--- src/rtl/move_commit_ctrl.sv ---
// move_commit_ctrl: reads a board point, commits the current player's piece if it is empty, and reports the result.
// Optional turn-forfeit timer is enabled by defining MOVE_TIMEOUT_EN.
module move_commit_ctrl #(
    parameter int BOARD_SIZE     = 15,
    parameter int COORD_W        = 5,
    parameter int ADDR_W         = 8,
    parameter int CNT_W          = 9,
    parameter int RD_LAT         = 1,
    parameter int TIMEOUT_CYCLES = 50000000
) (
    input  logic               clk,
    input  logic               reset,
    input  logic               req_valid,
    output logic               req_ready,
    input  logic [COORD_W-1:0] req_x,
    input  logic [COORD_W-1:0] req_y,
    input  logic               game_over,
    output logic [ADDR_W-1:0]  mem_addr,
    output logic               mem_rd_en,
    output logic               mem_wr_en,
    output logic [1:0]         mem_wr_data,
    input  logic               point_writable,
    output logic               resp_valid,
    output logic               resp_ok,
    output logic [1:0]         resp_code,
    output logic [1:0]         player,
    output logic [CNT_W-1:0]   piece_count,
    output logic               board_full,
    output logic               timeout_pulse
);
    localparam int MAXP  = BOARD_SIZE * BOARD_SIZE;
    localparam int LAT_W = RD_LAT > 1 ? $clog2(RD_LAT) : 1;

    typedef enum logic [2:0] {IDLE, READ, WAIT, CHECK, WRITE, DONE} state_t;

    state_t            state_q, state_d;
    logic [ADDR_W-1:0] mem_addr_q, mem_addr_d;
    logic              mem_rd_en_q, mem_rd_en_d, mem_wr_en_q, mem_wr_en_d;
    logic [1:0]        mem_wr_data_q, mem_wr_data_d;
    logic              resp_valid_q, resp_valid_d, resp_ok_q, resp_ok_d;
    logic [1:0]        resp_code_q, resp_code_d, player_q, player_d;
    logic [CNT_W-1:0]  piece_count_q, piece_count_d;
    logic              board_full_q, board_full_d;
    logic [LAT_W-1:0]  lat_q, lat_d;
    logic              hs, out_of_range, expire;

    assign req_ready    = (state_q == IDLE) && !game_over;
    assign hs           = req_valid && req_ready;
    assign out_of_range = 32'(req_x) >= BOARD_SIZE || 32'(req_y) >= BOARD_SIZE;

    always_comb begin
        state_d       = state_q;
        mem_addr_d    = mem_addr_q;
        mem_rd_en_d   = 1'b0;
        mem_wr_en_d   = 1'b0;
        mem_wr_data_d = mem_wr_data_q;
        resp_code_d   = resp_code_q;
        player_d      = player_q;
        piece_count_d = piece_count_q;
        lat_d         = lat_q;
        case (state_q)
            IDLE: if (hs) begin
                if (out_of_range) begin
                    state_d     = DONE;
                    resp_code_d = 2'b10;
                end else if (board_full_q) begin
                    state_d     = DONE;
                    resp_code_d = 2'b11;
                end else begin
                    state_d     = READ;
                    mem_rd_en_d = 1'b1;
                    mem_addr_d  = ADDR_W'(32'(req_y) * BOARD_SIZE + 32'(req_x));
                end
            end
            READ: begin
                state_d = RD_LAT > 1 ? WAIT : CHECK;
                lat_d   = LAT_W'(RD_LAT - 2);
            end
            WAIT: begin
                state_d = lat_q == '0 ? CHECK : WAIT;
                lat_d   = lat_q - 1'b1;
            end
            CHECK: if (point_writable) begin
                state_d       = WRITE;
                mem_wr_en_d   = 1'b1;
                mem_wr_data_d = player_q;
            end else begin
                state_d     = DONE;
                resp_code_d = 2'b01;
            end
            WRITE: begin
                state_d     = DONE;
                resp_code_d = 2'b00;
            end
            DONE: begin
                state_d = IDLE;
                if (resp_code_q == 2'b00) begin
                    player_d      = ~player_q;
                    piece_count_d = piece_count_q == CNT_W'(MAXP) ? piece_count_q : piece_count_q + 1'b1;
                end
            end
            default: state_d = IDLE;
        endcase
        if (expire) player_d = ~player_q;
        resp_valid_d = state_d == DONE;
        resp_ok_d    = state_d == DONE ? resp_code_d == 2'b00 : resp_ok_q;
        board_full_d = piece_count_d == CNT_W'(MAXP);
    end

    always_ff @(posedge clk or posedge reset) begin
        if (reset) begin
            state_q       <= IDLE;
            mem_addr_q    <= '0;
            mem_rd_en_q   <= 1'b0;
            mem_wr_en_q   <= 1'b0;
            mem_wr_data_q <= 2'b00;
            resp_valid_q  <= 1'b0;
            resp_ok_q     <= 1'b0;
            resp_code_q   <= 2'b00;
            player_q      <= 2'b01;
            piece_count_q <= '0;
            board_full_q  <= 1'b0;
            lat_q         <= '0;
        end else begin
            state_q       <= state_d;
            mem_addr_q    <= mem_addr_d;
            mem_rd_en_q   <= mem_rd_en_d;
            mem_wr_en_q   <= mem_wr_en_d;
            mem_wr_data_q <= mem_wr_data_d;
            resp_valid_q  <= resp_valid_d;
            resp_ok_q     <= resp_ok_d;
            resp_code_q   <= resp_code_d;
            player_q      <= player_d;
            piece_count_q <= piece_count_d;
            board_full_q  <= board_full_d;
            lat_q         <= lat_d;
        end
    end

`ifdef MOVE_TIMEOUT_EN
    localparam int TMR_W = TIMEOUT_CYCLES > 1 ? $clog2(TIMEOUT_CYCLES) : 1;
    logic [TMR_W-1:0] tmr_q, tmr_d;
    logic             timeout_pulse_q;
    // a handshake in the expiry cycle wins, so expiry requires no pending request
    assign expire = req_ready && !req_valid && tmr_q == TMR_W'(TIMEOUT_CYCLES - 1);
    always_comb tmr_d = (hs || expire || state_q == DONE) ? '0 : req_ready ? tmr_q + 1'b1 : tmr_q;
    always_ff @(posedge clk or posedge reset) begin
        if (reset) begin
            tmr_q           <= '0;
            timeout_pulse_q <= 1'b0;
        end else begin
            tmr_q           <= tmr_d;
            timeout_pulse_q <= expire;
        end
    end
    assign timeout_pulse = timeout_pulse_q;
`else
    localparam int unused_timeout_cycles = TIMEOUT_CYCLES;
    assign expire        = 1'b0;
    assign timeout_pulse = 1'b0;
`endif

    assign mem_addr    = mem_addr_q;
    assign mem_rd_en   = mem_rd_en_q;
    assign mem_wr_en   = mem_wr_en_q;
    assign mem_wr_data = mem_wr_data_q;
    assign resp_valid  = resp_valid_q;
    assign resp_ok     = resp_ok_q;
    assign resp_code   = resp_code_q;
    assign player      = player_q;
    assign piece_count = piece_count_q;
    assign board_full  = board_full_q;
endmodule

--- config.mk ---
export PLATFORM = asap7
export DESIGN_NAME = move_commit_ctrl
export DESIGN_NICKNAME = d
export VERILOG_FILES = /design/src/rtl/move_commit_ctrl.sv
export SDC_FILE = /design/constraint.sdc
export NUM_CORES = 1
export LEC_CHECK = 0
export BUFFER_PORTS_ARGS = -buffer_cell BUFx3_ASAP7_75t_R
export CAP_MARGIN = 25
export CORE_MARGIN = 1.5
export CORE_UTILIZATION = 40
export CORNER = TC
export DETAILED_ROUTE_END_ITERATION = 16
export GPL_ROUTABILITY_DRIVEN = 0
export PLACE_DENSITY = 0.75
export SETUP_SLACK_MARGIN = 15.0
export SLEW_MARGIN = 20
export SYNTH_ARGS = -nofsm -noshare
export SYNTH_HDL_FRONTEND = slang
export SYNTH_SLANG_ARGS = --single-unit
export TNS_END_PERCENT = 30
--- constraint.sdc ---
# times in ps, capacitances in fF
create_clock -name clk -period 510 [get_ports clk]
set_input_delay 76.5 -clock clk [delete_from_list [all_inputs] [get_ports clk]]
set_output_delay 76.5 -clock clk [all_outputs]
set_load 2 [all_outputs]
## Word-level counts from Yosys, hierarchy flattened

Index checks and enable logic that the tools add are counted.

- Flip-flop bits (word level): 32
- Bits of input ports: 15
- Output and inout bits: 30
- Word-level logic and storage cells: 61

- $add $sub $neg: 3
- Multiply operators: 1
- $lt $le $gt $ge: 2
- Equal/unequal tests: 8
- Muxes and demuxes: 21
- Bitwise logic cells: 3
- Reductions and logical operators: 11

Operators with widths:

| operator | number |
|---|---|
| 9-bit 2-to-1 mux | 3 |
| 9-bit by 8-bit equality test with 1-bit output, second input constant | 2 |
| 3-bit case mux with 5 select lines | 1 |
| 5-bit by 4-bit >= comparator with 1-bit output, second input constant | 2 |
| 9-bit by 1-bit adder with 9-bit output, second input constant | 1 |
| 3-bit equality test, second input constant | 3 |
| 3-bit 2-to-1 mux | 3 |
| 8-bit by 5-bit adder with 8-bit output | 1 |
| 5-bit by 4-bit multiplier with 8-bit output, second input constant | 1 |
| 1-bit 2-to-1 mux | 8 |
| 2-bit 2-to-1 mux | 4 |
| 3-bit by 2-bit equality test with 1-bit output, second input constant | 2 |
| 2-bit case mux with 3 select lines | 1 |
| 2-bit zero test | 2 |
| 2-bit AND reduction | 2 |
| 4-bit AND reduction | 1 |
| 3-bit by 1-bit equality test with 1-bit output, second input constant | 1 |
| 3-bit zero test | 1 |
| 1-bit logical AND | 2 |
| 1-bit inverter | 2 |
| 2-bit inverter | 1 |
| 1-bit case mux with 2 select lines | 1 |
| 2-bit nonzero test | 1 |
| 1-bit zero test | 1 |
| other kinds (2) | 2 |

## Logic depth before layout (Yosys ltp)

Gate-level depths: netlist of run 1.

- Word-level depth: 6
- Depth in mapped cells: 13
- Depth with buffers taken out: 12

## Least setup slack after synthesis of run 1

Ideal clock, no wire load.

- Kind: input -> register
- From: input port req_y[2]
- To: register mem_addr_q[7] (netlist: mem_addr[7])
- Library setup time: 8.5 ps
- Arrival: 541.7 ps
- Required time: 501.5 ps
- Slack: -40.2 ps
- Stages: 13
- Path buffers: 1
- Cell sequence: BUFx3 -> INVx1 -> FAx1 -> INVx1 -> FAx1 -> INVx1 -> FAx1 -> FAx1 -> INVx1 -> MAJx2 -> OA21x2 -> OR4x1 -> OA211x2

- Longest elaborated chain between the ends: 4
- Elaborated cells between the ends (all ways): 6
- Classes of those cells: add/sub: 1; mul: 1; order compare: 1; bitwise: 1; reduce/logical: 2

Ends and longest elaborated chain:

| element | line | text |
|---|---|---|
| from (decl) | 16 | `input logic [COORD_W-1:0] req_y,` |
| parallel branches: the longest is 4 deep, another holds 5-bit by 4-bit multiplier with 8-bit output | n/a |  |
| to (signal assigned) | 126 | `mem_addr_q <= mem_addr_d;` |
| to (decl) | 37 | `logic [ADDR_W-1:0] mem_addr_q, mem_addr_d;` |

Parallel ways; which one is timed is not known.
A chain may end at the register's enable or synchronous reset.

## Worst setup path after layout of run 1

- From: input port req_y[1]
- To: register mem_addr_q[7] (netlist: mem_addr[7])

Same word-level chain as after synthesis.

==> flow_summary.yaml, run 1 <==
setup_path:
  path_cells: "BUFx3, INVx1, FAx1, INVx1, FAx1, INVx1, FAx1, FAx1, INVx1, MAJx2, OA21x2, OR4x1, OA211x2"
  crit_path_max_fanout: 4
  worst-setup-path-type: "input pin to flip-flop"
  cp.required_ps: 555
  r2r-start: "state_q[1]"
  cp_top_family: "adder cells"
  arrival_ps: 496
  critPathLaunchType: "input pin"
  max_stage_delay_ps: 62
  cpMaxStageDelayCell: "FAx1"
  rrSetupSlack_ps: 185
  cp_num_buf_inv: 5
  rr_worst_depth: 6
  r2r-end: "board_full"
  critical_path.endpoint_type: "flip-flop"
final_layout:
  final_area_sq_um: 39.0
  syn_to_final_growth_pct: 23.1
  stdcell_count: 379
  layout-drive-gt1-share_pct: 36.5
  regArea_sq_um: 12.1
  fin_nets: 336
  multi_input_area_sq_um: 16.0
  fill_cells: 417
  antennaDiodeCount: 0
timing:
  clock_skew_ps: 4.39
  rsz0062_at_grt: "false"
  worst_pin_slew_ps: 123
  slew_headroom_pct: 61.7
  slew_violations: 0
  setup_tns_ps: 0
  clock.fmax_mhz: 2220
  worst_hold_slack_ps: 46.2
  period_needed_ps: 451
  hold_viol_final: 0
  setup_viol: 0
  post-route-period-util_pct: 88.5
routing:
  vias: 2186
  firstDrtPassIters: 3
  postRouteAntennaNets: 0
  wl_per_cell_um: 1.51
  drc_errors: 0
  via_per_inst: 5.77
  first_iter_violations: 43
  wl_um: 571
global_routing:
  grt_max_degree: 20
  gr-total-overflow: 0
  grt_pass1_wl_um: 959
  grt_pass1_vias: 2090
  grtUsageTotal_pct: 5.23
pwr:
  irDropWorstVdd_uv: 2520
  p_leak_nw: 27.7
  powerDensity_nw_per_um2: 9290
clocking:
  clkTransAtPathRegs_ps: 31
  post_cts_resized: 0
  cts.path.max_buffers: 2
  cts_buffers: 5
  clk_latency_ps: 51
  cts_sinks: 32
  cts_tree: "done"
  clockRootBuffer: "BUFx2"
  cts_setup_buffers: 0
  htreeDepth: 2
  cts_hold_buffers: 0
place:
  dp_hpwl_um: 471
  io_buffer_count: 43
  dp_cells: 371
  place_area_sq_um: 38.3
logic_synthesis:
  ys_seq_area_share_pct: 38.3
  ys.warnings.count: 1
  synthCells: 239
  synthFlopType: "DFFASRHQNx1"
  netlist_area_sq_um: 31.7
  syn_avg_cell_area_sq_um: 0.133
  synth_seq_cells: 32
  synthDistinctLibCells: 39
  synthArstFlopShare_pct: 100
flow_run:
  maxCapViolations: 0
floorplan:
  core_area_sq_um: 76.5
  die-area_sq_um: 142
  fp.dieH_um: 11.9
  die_w_um: 11.9
  io_pins: 45
  initial_core_util_pct: 41.4
  num_rows: 32
min_path:
  hp-class: "input pin to asynchronous set/reset pin"
run_status:
  outcome: "finished clean"
## cells in the mapped netlist (2+ instances only)
| cell | number | area [sq um] |
|---|---|---|
| OR2x2 | 2 | 0.175 |
| OR5x1 | 2 | 0.233 |
| OR4x2 | 2 | 0.233 |
| OA21x2 | 12 | 1.22 |
| XNOR2x2 | 17 | 2.73 |
| NAND2x1 | 13 | 1.14 |
| AND2x2 | 9 | 0.787 |
| FAx1 | 7 | 1.43 |
| OAI22x1 | 2 | 0.292 |
| AND3x1 | 9 | 0.787 |
| XOR2x2 | 5 | 0.802 |
| OA211x2 | 3 | 0.350 |
| BUFx3 | 3 | 0.262 |
| DFFASRHQNx1 | 32 | 12.1 |
| OAI21x1 | 3 | 0.350 |
| AO21x1 | 18 | 1.57 |
| OR3x1 | 8 | 0.700 |
| BUFx4f | 2 | 0.233 |
| OR4x1 | 5 | 0.510 |
| AND4x1 | 3 | 0.306 |
| INVx1 | 53 | 2.32 |
| AOI21x1 | 3 | 0.350 |
| NOR2x1 | 5 | 0.437 |
| BUFx2 | 5 | 0.365 |
| AND5x1 | 2 | 0.233 |
## layout by cell type (no fill, tap or decap), drive strengths merged, types with 4 or more instances in the layout
cell       count
AND2           9
AND3           9
AND4           4
AO21          18
BUF           55
DFFASRHQN     32
FA             7
INV           56
NAND2         13
NOR2           5
OA21          12
OR3            8
OR4            7
TIEHI         32
XNOR2         18
XOR2           5
## registers in the layout, indices dropped and copies added (netlist names), 2 cells and up
name         flops
resp_code        2
player           2
state_q          3
piece_count      9
mem_wr_data      2
mem_addr         8
## power breakdown
group	internal, W	switching, W
sequential	0.000102	0.0000278
combinational	0.000102	0.0000853
clock	0.0000208	0.0000249
total	0.000225	0.000138
## worst max path at each step
stage,startpoint,end,slack [ps],cells past startpoint
after floorplan,req_y[2],mem_addr[7],19,13
after detailed placement,req_y[1],mem_addr[7],4,13
after global routing,req_y[1],mem_addr[7],39,13
after CTS,req_y[1],mem_addr[7],58,13
final,req_y[1],mem_addr[7],59,13
after global placement,req_y[1],mem_addr[7],9,13
## stage by stage
| stage | setup WS [ps] | total power, W | utilization [%] |
|---|---|---|---|
| final | 58.8 | 0.000363 | 51.0 |
| after global routing | 39.0 | 0.000378 | 51.0 |
| after CTS | 58.1 | 0.000365 | 51.0 |
| after detailed placement | 3.57 | 0.000321 | 50.1 |
| after global placement | 9.09 | 0.000319 | 50.1 |
| after floorplan | 18.9 | 0.000276 | - |
## area by class of cell
class	count	area share [%]
multi-input combinational	139	41.0
tap	64	4.78
clock buffer	7	1.64
sequential	32	31.1
tie	33	3.70
inverter	55	6.69
timing repair buffer	48	10.9
clock inverter	1	0.187
## cell families after synthesis
logic type | Yosys count | synth area share [%]
buf+inv | 66 | 11.0
fa+ha+maj | 8 | 4.92
simple gates | 62 | 18.4
compound gates | 46 | 15.5
flops | 32 | 38.3
other cells | 2 | 0.276
xor+xnor | 23 | 11.7
## per-layer routing
metal	share of wire [%]	track usage [%]	vias up	routed length [um]
M1	-	-	864	-
M7	0	0	-	0
M6	0	0	0	0
M3	51	10.8	111	292
M5	4.6	2.05	0	26
M2	36	10.9	1181	204
M4	8.4	1.64	30	48
(Power assumes the default switching activity.)
==> run 2, diff against run 1 <==
--- a/config.mk
+++ b/config.mk
@@ -5,14 +5,14 @@
 export SDC_FILE = /design/constraint.sdc
 export NUM_CORES = 1
 export LEC_CHECK = 0
-export BUFFER_PORTS_ARGS = -buffer_cell BUFx3_ASAP7_75t_R
 export CAP_MARGIN = 25
 export CORE_MARGIN = 1.5
 export CORE_UTILIZATION = 40
 export CORNER = TC
 export DETAILED_ROUTE_END_ITERATION = 16
+export DONT_BUFFER_PORTS = 1
 export GPL_ROUTABILITY_DRIVEN = 0
-export PLACE_DENSITY = 0.75
+export PLACE_DENSITY = 0.7
 export SETUP_SLACK_MARGIN = 15.0
 export SLEW_MARGIN = 20
 export SYNTH_ARGS = -nofsm -noshare
==> flow_summary.yaml, run 2 (synthesized netlist as in run 1, its figures left out) <==
floorplan:
  initial_core_util_pct: 41.4
  die_w_um: 11.9
  num_rows: 32
  die-area_sq_um: 142
  core_area_sq_um: 76.5
  io_pins: 45
  fp.dieH_um: 11.9
setup_path:
  worst-setup-path-type: "input pin to flip-flop"
  critPathLaunchType: "input pin"
  cp.required_ps: 556
  startpoint: "req_y[1]"
  arrival_ps: 478
  r2r-start: "state_q[1]"
  rrSetupSlack_ps: 184
  critical_path.endpoint_type: "flip-flop"
  crit_path_max_fanout: 12
timing:
  setup_viol: 0
  slew_violations: 0
  hold_viol_final: 0
  setup_slack_ps: 77.5
  slew_headroom_pct: 44.0
  period_needed_ps: 432
  setup_tns_ps: 0
  clock_skew_ps: 4.35
  rsz0062_at_grt: "false"
  clock.fmax_mhz: 2310
  worst_pin_slew_ps: 179
  post-route-period-util_pct: 84.8
clocking:
  htreeDepth: 2
  cts_buffers: 5
  clockRootBuffer: "BUFx2"
  cts_tree: "done"
  cts.path.max_buffers: 2
  clk_latency_ps: 52
  cts_setup_buffers: 0
  cts_sinks: 32
  clkTransAtPathRegs_ps: 31
  post_cts_resized: 0
  cts_hold_buffers: 0
run_status:
  outcome: "finished clean"
routing:
  first_iter_violations: 59
  drc_errors: 0
  wl_um: 549
  firstDrtPassIters: 3
  via_per_inst: 6.06
  vias: 2017
  dr_wl_m4_um: 67
  dr_wl_m3_um: 254
  route.layer.m2.wl_um: 203
  wl_per_cell_um: 1.65
  postRouteAntennaNets: 0
pwr:
  p_int_w: 0.000203
  power_w: 0.000333
  netSwitchingPower_w: 0.000130
  powerDensity_nw_per_um2: 9480
  swShare_pct: 39.0
  power_frac_seq_pct: 38.9
  power.share.clock_pct: 16.3
  irDropWorstVdd_uv: 2230
  combinationalPowerShare_pct: 44.8
  p_leak_nw: 22.0
global_routing:
  gr-total-overflow: 0
  grt_max_degree: 22
  grt_pass1_vias: 1859
  grtUsageTotal_pct: 4.92
  grt_pass1_wl_um: 872
final_layout:
  layout-drive-gt1-share_pct: 25.7
  largest_reg_flops: 9
  most-common-layout-cells: "51 x INVx1, 32 x DFFASRHQNx1, 32 x TIEHIx1"
  final_area_sq_um: 35.1
  fin_nets: 290
  fill_cells: 407
  finish.utilization_pct: 45.9
  layout_commonest_cell: "INVx1"
  antennaDiodeCount: 0
  syn_to_final_growth_pct: 10.7
place:
  io_buffer_count: 0
  place_area_sq_um: 34.2
  place_ws_ps: 20.0
  dp_hpwl_um: 447
min_path:
  hp-class: "input pin to flip-flop"
  hp-start: "req_valid"
flow_run:
  maxCapViolations: 0
==> run 2: worst paths after layout <==
kind,endpoint,depth (start not counted)
min,state_q[0],1
max in group asynchronous,state_q[1],2
min in group asynchronous,piece_count[3],1
min reg2reg,resp_ok,1
max,mem_addr[7],12
max reg2reg,board_full,6
==> run 2: power groups by stage <==
stage	Clock [W]	Combinational, W	Sequential (W)
2_1_floorplan	0	0.000158	0.000118
3_3_place_gp	0	0.000150	0.000132
3_5_place_dp	0	0.000151	0.000132
4_1_cts	0.0000552	0.000152	0.000130
5_1_grt	0.0000568	0.000159	0.000132
6_report	0.0000541	0.000149	0.000130
==> run 2: worst max-delay path, cell delays in order <==
cell,delay (ps)
INVx1,13
FAx1,40
INVx1,18
FAx1,62
INVx1,19
FAx1,58
FAx1,37
INVx1,23
MAJx2,31
OA21x2,26
OR4x1,36
OA211x2,35
==> run 2: cell type report <==
cell class                      instances  area, sq um  area share, %
Clock buffer                            7        0.773           2.20
Clock inverter                          1        0.102          0.291
Inverter                               55         2.61           7.43
Multi-Input combinational cell        139         16.0           45.6
Sequential cell                        32         12.1           34.6
Tap cell                               64         1.87           5.32
Tie cell                               33         1.44           4.11
Timing Repair Buffer                    2        0.175          0.498
==> run 2: metal layers <==
metal,part of all wire [%],global-route usage (%)
M7,0,0
M6,0,0
M5,4.4,1.93
M4,12,2.47
M3,46,9.09
M2,37,10.7
==> run 2: metrics by stage <==
step / hold WS (ps) / instances
after detailed placement: 58.0 / 325
after global routing: 29.9 / 333
after global placement: 57.8 / 325
after CTS: 29.8 / 333
final: 31.7 / 333
after floorplan: 55.7 / 270
